### config.mk
export PLATFORM = asap7
export DESIGN_NAME = serial_comp
export DESIGN_NICKNAME = d
export VERILOG_FILES = /design/src/rtl/serial_comp_pkg.sv /design/src/rtl/bit_cmp_cell.sv /design/src/rtl/serial_comp.sv
export SDC_FILE = /design/constraint.sdc
export NUM_CORES = 1
export LEC_CHECK = 0
export BUFFER_PORTS_ARGS = -buffer_cell BUFx2_ASAP7_75t_R
export CAP_MARGIN = 20
export CORE_MARGIN = 1.2
export CORE_UTILIZATION = 30
export CORNER = TC
export CTS_BUF_LIST = BUFx4_ASAP7_75t_R BUFx8_ASAP7_75t_R BUFx16f_ASAP7_75t_R
export DETAILED_ROUTE_END_ITERATION = 6
export HOLD_SLACK_MARGIN = 3.0
export PLACE_DENSITY = 0.49
export RECOVER_POWER = 25
export REMOVE_ABC_BUFFERS = 1
export SYNTH_ARGS = -nofsm -noshare
export SYNTH_HDL_FRONTEND = slang
export SYNTH_SLANG_ARGS = --single-unit
### constraint.sdc
# times in ps, capacitances in fF
create_clock -name clk -period 210 [get_ports clk]
set_input_delay 21 -clock clk [delete_from_list [all_inputs] [get_ports clk]]
set_output_delay 21 -clock clk [all_outputs]
set_load 1 [all_outputs]
### src/rtl/serial_comp_pkg.sv
// serial_comp_pkg: shared state encoding and default word width for the serial comparators.
package serial_comp_pkg;
    typedef enum logic {ST_ACC = 1'b0, ST_HOLD = 1'b1} state_t;
    localparam int DEF_WIDTH = 8;
endpackage

### src/rtl/bit_cmp_cell.sv
// bit_cmp_cell: one-bit unsigned compare of an x/y bit pair.
module bit_cmp_cell (
    input  logic x,
    input  logic y,
    output logic bit_eq,
    output logic bit_gt
);
    assign bit_eq = ~(x ^ y);
    assign bit_gt = x & ~y;
endmodule

### src/rtl/serial_comp.sv
// serial_comp: MSB-first bit-serial unsigned comparator producing one eq/gt/lt result per word.
module serial_comp
    import serial_comp_pkg::*;
#(
    parameter int WIDTH = DEF_WIDTH
) (
    input  logic clk,
    input  logic rst,
    input  logic clr,
    input  logic in_valid,
    output logic in_ready,
    input  logic x,
    input  logic y,
    output logic out_valid,
    input  logic out_ready,
    output logic eq,
    output logic gt,
    output logic lt
);
    localparam int CNT_W = $clog2(WIDTH);

    state_t state;
    logic [CNT_W-1:0] cnt;
    logic decided;
    logic bit_eq;
    logic bit_gt;
    logic bit_lt;

    bit_cmp_cell u_cell (
        .x      (x),
        .y      (y),
        .bit_eq (bit_eq),
        .bit_gt (bit_gt)
    );

    assign bit_lt   = ~bit_eq & ~bit_gt;
    assign in_ready = (state == ST_ACC);

    always_ff @(posedge clk) begin
        if (rst || clr) begin
            state     <= ST_ACC;
            cnt       <= '0;
            decided   <= 1'b0;
            out_valid <= 1'b0;
            eq        <= 1'b1;
            gt        <= 1'b0;
            lt        <= 1'b0;
        end else if (state == ST_ACC) begin
            if (in_valid) begin
                // Only the first differing bit from the MSB sets the ordering.
                if (!decided && !bit_eq) begin
                    decided <= 1'b1;
                    eq      <= 1'b0;
                    gt      <= bit_gt;
                    lt      <= bit_lt;
                end
                if (cnt == CNT_W'(WIDTH - 1)) begin
                    cnt       <= '0;
                    state     <= ST_HOLD;
                    out_valid <= 1'b1;
                end else begin
                    cnt <= cnt + 1'b1;
                end
            end
        end else if (out_ready) begin
            state     <= ST_ACC;
            out_valid <= 1'b0;
            decided   <= 1'b0;
            eq        <= 1'b1;
            gt        <= 1'b0;
            lt        <= 1'b0;
        end
    end
endmodule

==> flow_metrics.env, run 1 <==
export IMPL_synth_largest_area_cell="DFFHQNx1"
export IMPL_cp_startpoint="state$_SDFF_PP0_"
export IMPL_port_buffers=11
export IMPL_cts_buffers=3
export IMPL_drc=0
export IMPL_wirelength_um=93
export IMPL_post_route_min_period_ps=172
export IMPL_cp_slowest_cell="DFFHQNx1"
export IMPL_fin_util_pct=41.8
export IMPL_path_buf_inv=1
export IMPL_drive_above_1_share_pct=44.8
export IMPL_period_share_pct=81.8
export IMPL_synth_ff_type="DFFHQNx1"
export IMPL_initial_core_util_pct=31.6
export IMPL_syn_to_final_growth_pct=32.3
export IMPL_fin_skew_ps=2.15
export IMPL_rr_endpoint="lt$_SDFFE_PP0P_"
export IMPL_drt_iter0_drc=10
export IMPL_rsz0062_at_grt="no"
export IMPL_ys_seq_area_share_pct=43.4
export IMPL_tns_ps=0
export IMPL_grt_total_usage_pct=2.84
export IMPL_grt_ovfl_total=0
export IMPL_worst_path_stages=1
export IMPL_gp_congestion=0.449
export IMPL_cts_htree_levels=1
export IMPL_power_density_nw_per_um2=14000
export IMPL_cts_hold_buf=0
export IMPL_synth_cell_types=18
export IMPL_ir_drop_mv=3.39
export IMPL_dp_cells=86
export IMPL_post_cts_resized=0
export IMPL_cp_required_ps=189
export IMPL_place_ws_ps=33.9
export IMPL_tritoncts="done"
export IMPL_via_per_inst=4.62
export IMPL_dp_hpwl_um=76.9
export IMPL_die_width_um=6.89
export IMPL_insertion_delay_ps=47
export IMPL_reg2reg_slack_ps=39
export IMPL_status="finished, final reports clean"
export IMPL_synth_most_common_cell="DFFHQNx1"
export IMPL_wl_per_cell_um=1.03
export IMPL_rows=16
export IMPL_first_pass_iters=2
export IMPL_reg2reg_depth=3
export IMPL_fmax_mhz=5820
export IMPL_arrival_ps=151
export IMPL_clkSinkCount=9
export IMPL_clk_path_buf_depth=2
export IMPL_drtAntennaViolNets=0
export IMPL_worst_pin_slew_ps=56.3
export IMPL_grt_max_degree=7
export IMPL_synth_area_um2=6.05
export IMPL_yosys_top_cells_count="DFFHQNx1, INVx1, AO21x1, AOI21x1, OR2x2"
export IMPL_critPathCapture="in_ready"
export IMPL_core_um2=19.1
export IMPL_report_final_slew_viol_count=0
export IMPL_antenna_cells=0
export IMPL_cap_violations=0
export IMPL_vias=416
export IMPL_holdCritPathClass="primary input to flip-flop"
export IMPL_fin_nets=66
export IMPL_synth_top_area_share_pct=43.4
export IMPL_cts_setup_buffers=0
export IMPL_fin_cells=90
export IMPL_yosys_register_bits=9
export IMPL_report_final_hold_viol_count=0
export IMPL_whs_ps=7.37
export IMPL_syn_area_per_cell_um2=0.138
export IMPL_grt_pass1_wl_um=171
export IMPL_path_class="flip-flop to primary output"
export IMPL_crit_path_max_fanout=5
export IMPL_max_stage_delay_ps=71
export IMPL_cts_root_buf="BUFx4"
export IMPL_regToRegStartpoint="state$_SDFF_PP0_"
export IMPL_async_flop_share_pct=0
export IMPL_setup_viol_count_final=0
export IMPL_grt_pass1_vias=400
export IMPL_p_leak_nw=6.52
export IMPL_cp_start_kind="flip-flop"
export IMPL_setup_slack_ps=38.2
export IMPL_clk_pin_slew_ps=16
export IMPL_relSlewSlack_pct=82.4
export IMPL_path_delay_family="flip-flops"
export IMPL_netlist_top_cells_area="DFFHQNx1, AOI21x1, AO21x1"
export IMPL_crit_path_end_kind="primary output"
export IMPL_yosys_warnings=1
export IMPL_pin_count=12
export IMPL_crit_chain="BUFx2"
export IMPL_synth_cells=44
export IMPL_die_area_um2=47.5
export IMPL_die_h_um=6.89
[layout make-up]
class,count,area [µm²]
Clock buffer,3,0.306
Clock inverter,1,0.0583
Fill cell,103,11.1
Inverter,7,0.306
Multi-Input combinational cell,27,2.97
Sequential cell,9,2.62
Tap cell,32,0.933
Timing Repair Buffer,11,0.802
[through the flow]
step / cell area (µm²) / total power [mW]
finish: 8.00 / 0.112
global route: 8.00 / 0.116
CTS: 8.00 / 0.112
floorplan: 5.90 / 0.0628
detailed placement: 7.64 / 0.0671
global placement: 7.64 / 0.0673
[metal layers]
| metal | track usage (%) | share of wire [%] | up-vias | wire length, µm |
|---|---|---|---|---|
| M3 | 4.27 | 37 | 20 | 34 |
| M7 | 0 | 0 | - | 0 |
| M2 | 6.67 | 52 | 216 | 48 |
| M4 | 1.54 | 5.4 | 6 | 5 |
| M6 | 0 | 0 | 0 | 0 |
| M1 | - | - | 174 | - |
| M5 | 1.67 | 3.2 | 0 | 3 |
[cell usage in the layout (no fill, tap or decap), drive strengths merged]
cell	count
OAI21	2
DFFHQN	9
NOR2	1
OA211	1
AO32	2
AO21	4
AOI21	4
NAND2	2
AND2	1
BUF	14
AND3	4
XOR2	2
OR3	1
INV	8
OR2	3
[sequential cells by signal (all words and copies together) (netlist names)]
signal,cells
state,1
gt,1
out_valid,1
eq,1
lt,1
cnt,3
decided,1
[worst min path at each step]
stage                   start               end  slack (ps)  cells past startpoint
floorplan           out_ready  state$_SDFF_PP0_          35                      2
global placement    out_ready  state$_SDFF_PP0_          60                      3
detailed placement  out_ready  state$_SDFF_PP0_          59                      3
CTS                 out_ready  state$_SDFF_PP0_           7                      3
global route        out_ready  state$_SDFF_PP0_           7                      3
finish              out_ready  state$_SDFF_PP0_           7                      3
[cells by family (layout without fill, tap and decap cells)]
kind of cell | after synthesis | in the layout | share of synthesized area (%)
AOI/OAI and AO/OA | 13 | 13 | 23.1
xor gates and xnor gates | 2 | 2 | 5.30
buffers and inverters | 8 | 22 | 7.47
DFF | 9 | 9 | 43.4
and+or+nand+nor | 12 | 12 | 20.7
[report_power, final]
part,internal (mW),leakage (nW),switching (mW)
Clock,0.0268,0.409,0.0195
Sequential,0.0525,1.98,0.000679
Combinational,0.00635,4.13,0.00594
Power figures use the tool's default switching activity.
==> run 2: changes to the inputs <==
- ABC_AREA: default -> 1
- PLACE_DENSITY: 0.49 -> 0.48
- clock period: 210 -> 173 ps (I/O delays scaled with it)
==> run 2 against run 1 <==
  * The run now ends with setup timing unresolved
  * Synthesized cell count up 20%
  * Largest cell class unchanged
  * Routed wire length up 16%
  * First-iteration DRC count down 90%
  * Critical path depth up 1
  * Global-route usage up 0.19 points
  * Clock-buffer cell count unchanged
  * Cell count up 21%
  * Clock skew down 0.11 ps
  * Sequential power up 21%
  * Core utilization up 2.6 points
==> flow_metrics.env, run 2 <==
export IMPL_die_h_um=7.14
export IMPL_via_per_inst=4.25
export IMPL_wl_per_cell_um=0.991
export IMPL_drive_above_1_share_pct=46.7
export IMPL_clk_pin_slew_ps=16
export IMPL_rsz0062_at_grt="yes"
export IMPL_holdCritPathClass="primary input to flip-flop"
export IMPL_pin_count=12
export IMPL_p_leak_nw=8.28
export IMPL_netlist_top_cells_area="DFFHQNx1, AOI21x1, AO21x1"
export IMPL_fin_nets=83
export IMPL_synth_cells=53
export IMPL_largest_reg_flops=3
export IMPL_clkSinkCount=9
export IMPL_die_area_um2=51.0
export IMPL_gp_congestion=0.470
export IMPL_grt_pass1_vias=480
export IMPL_cts_htree_levels=1
export IMPL_synth_largest_area_cell="DFFHQNx1"
export IMPL_post_route_min_period_ps=178
export IMPL_path_class="flip-flop to primary output"
export IMPL_setup_viol_count_final=3
export IMPL_fmax_mhz=5630
export IMPL_max_stage_delay_ps=64
export IMPL_status="complete, but fails checks"
export IMPL_p_sw_share_pct=25.3
export IMPL_crit_path_end_kind="primary output"
export IMPL_place_ws_ps=0.845
export IMPL_relSlewSlack_pct=78.5
export IMPL_total_power_uw=141
export IMPL_dp_hpwl_um=88.2
export IMPL_drtAntennaViolNets=0
export IMPL_path_buf_inv=2
export IMPL_cp_slowest_cell="DFFHQNx1"
export IMPL_mostFrequentLayoutCells="BUFx2, INVx1, DFFHQNx1"
export IMPL_syn_to_final_growth_pct=42.1
export IMPL_tritoncts="done"
export IMPL_power_density_nw_per_um2=14700
export IMPL_yosys_warnings=1
export IMPL_drc=0
export IMPL_p_clk_share_pct=40.5
export IMPL_reg2reg_depth=5
export IMPL_internal_power_uw=105
export IMPL_report_final_hold_viol_count=0
export IMPL_pwr_share_comb_pct=14.0
export IMPL_wirelength_um=108
export IMPL_arrival_ps=160
export IMPL_max_flop_register="cnt"
export IMPL_first_pass_iters=2
export IMPL_worst_pin_slew_ps=68.9
export IMPL_yosys_top_cells_count="DFFHQNx1, INVx1, AOI21x1"
export IMPL_synth_top_area_share_pct=38.9
export IMPL_path_delay_family="flip-flops"
export IMPL_port_buffers=11
export IMPL_vias=463
export IMPL_ys_seq_area_share_pct=38.9
export IMPL_grt_max_degree=7
export IMPL_cp_start_kind="flip-flop"
export IMPL_die_width_um=7.14
export IMPL_violations="setup timing"
export IMPL_fin_skew_ps=2.04
export IMPL_crit_path_max_fanout=3
export IMPL_drt_iter0_drc=1
export IMPL_insertion_delay_ps=48
export IMPL_yosys_register_bits=9
export IMPL_cp_required_ps=156
export IMPL_whs_path_depth=3
export IMPL_worst_path_stages=2
export IMPL_rows=17
export IMPL_report_final_slew_viol_count=0
export IMPL_grt_pass1_wl_um=185
export IMPL_fin_util_pct=44.5
export IMPL_cts_buffers=3
export IMPL_setup_slack_ps=-4.62
export IMPL_final_common_cell="BUFx2"
export IMPL_core_um2=21.6
export IMPL_seq_power_share_pct=45.6
export IMPL_switchingPower_uw=35.7
export IMPL_clk_path_buf_depth=2
export IMPL_synth_area_um2=6.75
export IMPL_grt_ovfl_total=0
export IMPL_crit_chain="BUFx3 -> BUFx6f"
export IMPL_antenna_cells=0
export IMPL_async_flop_share_pct=0
export IMPL_initial_core_util_pct=31.3
export IMPL_cap_violations=0
export IMPL_grt_total_usage_pct=3.03
export IMPL_ir_drop_mv=4.39
export IMPL_syn_area_per_cell_um2=0.127
export IMPL_period_share_pct=103
export IMPL_synth_cell_types=18
export IMPL_cts_root_buf="BUFx4"
export IMPL_synth_ff_type="DFFHQNx1"
-- run 2: cell types whose count changed after synthesis, sizes merged, moves of 2 or more --
cell,previous run,this run
INV,7,12
NAND2,2,6
NOR2,1,5
OR2,3,0
AND3,4,2
AO32,2,0
AOI21,4,6
OA21,0,2
-- run 2: final timing paths --
path	end	slack, ps	startpoint
setup reg to reg	out_valid$_SDFFE_PP0P_	-2	state$_SDFF_PP0_
hold / removal	cnt[0]$_SDFFE_PP0P_	6	in_valid
hold reg to reg	cnt[2]$_SDFFE_PP0P_	65	cnt[2]$_SDFFE_PP0P_
setup / recovery	in_ready	-5	state$_SDFF_PP0_
-- run 2: cell type report --
| class | count | area [µm²] |
|---|---|---|
| timing repair buffer | 18 | 1.43 |
| clock buffer | 3 | 0.306 |
| inverter | 12 | 0.569 |
| sequential | 9 | 2.62 |
| fill | 126 | 12.0 |
| tap | 34 | 0.991 |
| clock inverter | 1 | 0.0583 |
| multi-input combinational | 32 | 3.62 |
-- run 2: cell families after synthesis --
logic type | count (synthesis) | synth area share, %
flops | 9 | 38.9
buf+inv | 12 | 8.42
compound gates | 14 | 21.6
simple gates | 17 | 28.7
xor+xnor | 1 | 2.38
-- run 2: what timing repair did --
item                                    4_1_cts  5_1_grt
hold buffers                                  4        0
setup buffers                                 1        0
hold endpoints to repair                      6        0
pin swaps                                     0        4
endpoints found under the setup margin        1        6
gates resized for setup                       2        1
-- run 2: stage by stage --
step / cells / hold slack, ps / setup TNS, ps / cell area [µm²]
6_report: 109 / 5.91 / -6.71 / 9.59
5_1_grt: 109 / 6.23 / -27.7 / 9.59
4_1_cts: 109 / 5.88 / -10.5 / 9.54
3_5_place_dp: 100 / 49.5 / 0 / 8.72
3_3_place_gp: 100 / 49.3 / 0 / 8.72
2_1_floorplan: 53 / 29.2 / -19.4 / 6.75
-- run 2: worst register-to-register path: stages (launching register included) --
cell	delay [ps]
DFFHQNx1	66
BUFx3	25
AND2x4	19
AND3x4	27
NAND2x2	11
AOI21x1	12
-- run 2: power groups by stage --
stage | clock network, mW | registers [mW] | logic (mW)
6_report | 0.0571 | 0.0643 | 0.0197
3_5_place_dp | 0 | 0.0663 | 0.0184
3_3_place_gp | 0 | 0.0663 | 0.0185
4_1_cts | 0.0581 | 0.0643 | 0.0199
2_1_floorplan | 0 | 0.0662 | 0.0124
5_1_grt | 0.0605 | 0.0643 | 0.0208
-- run 2: routing by layer --
metal	part of all wire [%]	wire length, µm	GRT usage (%)
M2	44	48	6.10
M3	41	44	5.11
M4	7.4	8	1.74
M5	5.6	6	2.21
M6	0	0	0
M7	0	0	0
==> run 3: changes to the inputs <==
- ABC_AREA: 1 -> default
- PLACE_DENSITY: 0.48 -> 0.49
==> run 3 against run 2 <==
  * The run now ends clean
  * Combinational power down 14%
  * Critical path type unchanged
  * Setup slack improved by 11 ps
  * Highest routed layer unchanged
  * Global-route usage fell by 0.22 points
  * Register-to-register slack gained 9 ps
  * Clock-buffer cell count grew 1
==> flow_metrics.env, run 3 (synthesized netlist as in run 1, its figures left out) <==
export IMPL_status="finished, final reports clean"
export IMPL_grt_max_degree=6
export IMPL_path_delay_family="flip-flops"
export IMPL_p_leak_nw=6.96
export IMPL_clk_path_buf_depth=2
export IMPL_via_per_inst=4.29
export IMPL_power_density_nw_per_um2=17400
export IMPL_clk_pin_slew_ps=14
export IMPL_crit_chain="BUFx2"
export IMPL_holdCritPathClass="primary input to flip-flop"
export IMPL_cp_required_ps=156
export IMPL_final_common_cell="BUFx2"
export IMPL_total_power_uw=144
export IMPL_port_buffers=11
export IMPL_max_flop_register="cnt"
export IMPL_clkSinkCount=9
export IMPL_fin_cells=92
export IMPL_drt_iter0_drc=5
export IMPL_die_area_um2=47.5
export IMPL_grt_ovfl_total=0
export IMPL_drive_above_1_share_pct=50.0
export IMPL_post_cts_resized=0
export IMPL_whs_ps=5.27
export IMPL_dr_wl_m4_um=8
export IMPL_cp_slowest_cell="DFFHQNx2"
export IMPL_wirelength_um=95
export IMPL_max_stage_delay_ps=72
export IMPL_rows=16
export IMPL_arrival_ps=149
export IMPL_first_pass_iters=2
export IMPL_crit_path_end_kind="primary output"
export IMPL_cap_violations=0
export IMPL_largest_reg_flops=3
export IMPL_cts_buffers=3
export IMPL_insertion_delay_ps=47
export IMPL_pin_count=12
export IMPL_tritoncts="done"
export IMPL_report_final_hold_viol_count=0
export IMPL_setup_viol_count_final=0
export IMPL_nFillCells=101
export IMPL_vias=395
export IMPL_placed_cell_area_um2=7.81
export IMPL_finish_instance_area_um2=8.30
export IMPL_ir_drop_mv=4.03
export IMPL_syn_to_final_growth_pct=37.1
export IMPL_fin_nets=68
export IMPL_cts_root_buf="BUFx4"
export IMPL_core_um2=19.1
export IMPL_m2Wirelength_um=44
export IMPL_path_class="flip-flop to primary output"
export IMPL_cts_setup_buffers=0
export IMPL_dp_hpwl_um=79.9
export IMPL_wl_m3_um=38
export IMPL_period_share_pct=96.2
export IMPL_fin_skew_ps=1.10
export IMPL_rsz0062_at_grt="no"
export IMPL_wl_per_cell_um=1.03
export IMPL_grt_total_usage_pct=2.81
export IMPL_post_route_min_period_ps=167
export IMPL_relSlewSlack_pct=87.6
export IMPL_cp_start_kind="flip-flop"
export IMPL_grt_pass1_wl_um=167
export IMPL_fmax_mhz=6010
export IMPL_report_final_slew_viol_count=0
export IMPL_drc=0
export IMPL_mostFrequentLayoutCells="BUFx2, DFFHQNx1, INVx1"
export IMPL_initial_core_util_pct=31.6
export IMPL_cts_hold_buf=0
export IMPL_grt_pass1_vias=419
export IMPL_dp_cells=88
export IMPL_die_width_um=6.89
export IMPL_gp_congestion=0.447
export IMPL_worst_pin_slew_ps=39.5
export IMPL_antenna_cells=0
export IMPL_path_buf_inv=1
export IMPL_die_h_um=6.89
export IMPL_crit_path_max_fanout=5
export IMPL_cts_htree_levels=1
export IMPL_drtAntennaViolNets=0
## run 3: cell count changes in the layout (fill, tap and decap cells not counted), moves of 3 or more
cell	delta
OR2x2	+3
INVx2	-4
NAND2x1	-4
BUFx2	-3
## run 3: stage by stage
| stage | setup TNS (ps) | util (%) | setup slack, ps |
|---|---|---|---|
| after floorplan | 0 | - | 1.32 |
| final | 0 | 43.4 | 6.50 |
| after global placement | -2.11 | 40.9 | -1.06 |
| after detailed placement | -7.17 | 40.9 | -3.45 |
| after global routing | 0 | 43.4 | 1.59 |
| after CTS | 0 | 43.0 | 1.47 |
## run 3: area by class of cell
class / instances / area (µm²) / area share (%)
Multi-Input combinational cell: 27 / 3.03 / 36.6
Sequential cell: 9 / 2.64 / 31.8
Timing Repair Buffer: 13 / 0.977 / 11.8
Tap cell: 32 / 0.933 / 11.2
Clock buffer: 4 / 0.408 / 4.92
Inverter: 7 / 0.306 / 3.69
## run 3: power by group
group          leakage (nW)  switching (mW)  internal [mW]  total (mW)
clock network         0.477          0.0217         0.0411      0.0628
registers              2.03        0.000620         0.0638      0.0644
logic                  4.46         0.00811        0.00874      0.0169
## run 3: path summary, 6_finish.rpt
kind	from	to	slack, ps	depth (start not counted)
hold reg to reg	out_valid$_SDFFE_PP0P_	out_valid$_SDFFE_PP0P_	66	2
setup reg to reg	state$_SDFF_PP0_	cnt[2]$_SDFFE_PP0P_	7	3
setup / recovery	state$_SDFF_PP0_	in_ready	6	1
hold / removal	out_ready	state$_SDFF_PP0_	5	3
## run 3: routing by layer
layer	vias to the layer above	GRT usage [%]	part of all wire (%)
M7	-	0	0
M6	0	0	0
M5	0	1.67	3.2
M4	6	1.97	8.4
M3	18	4.53	40
M2	193	5.83	46
M1	178	-	-
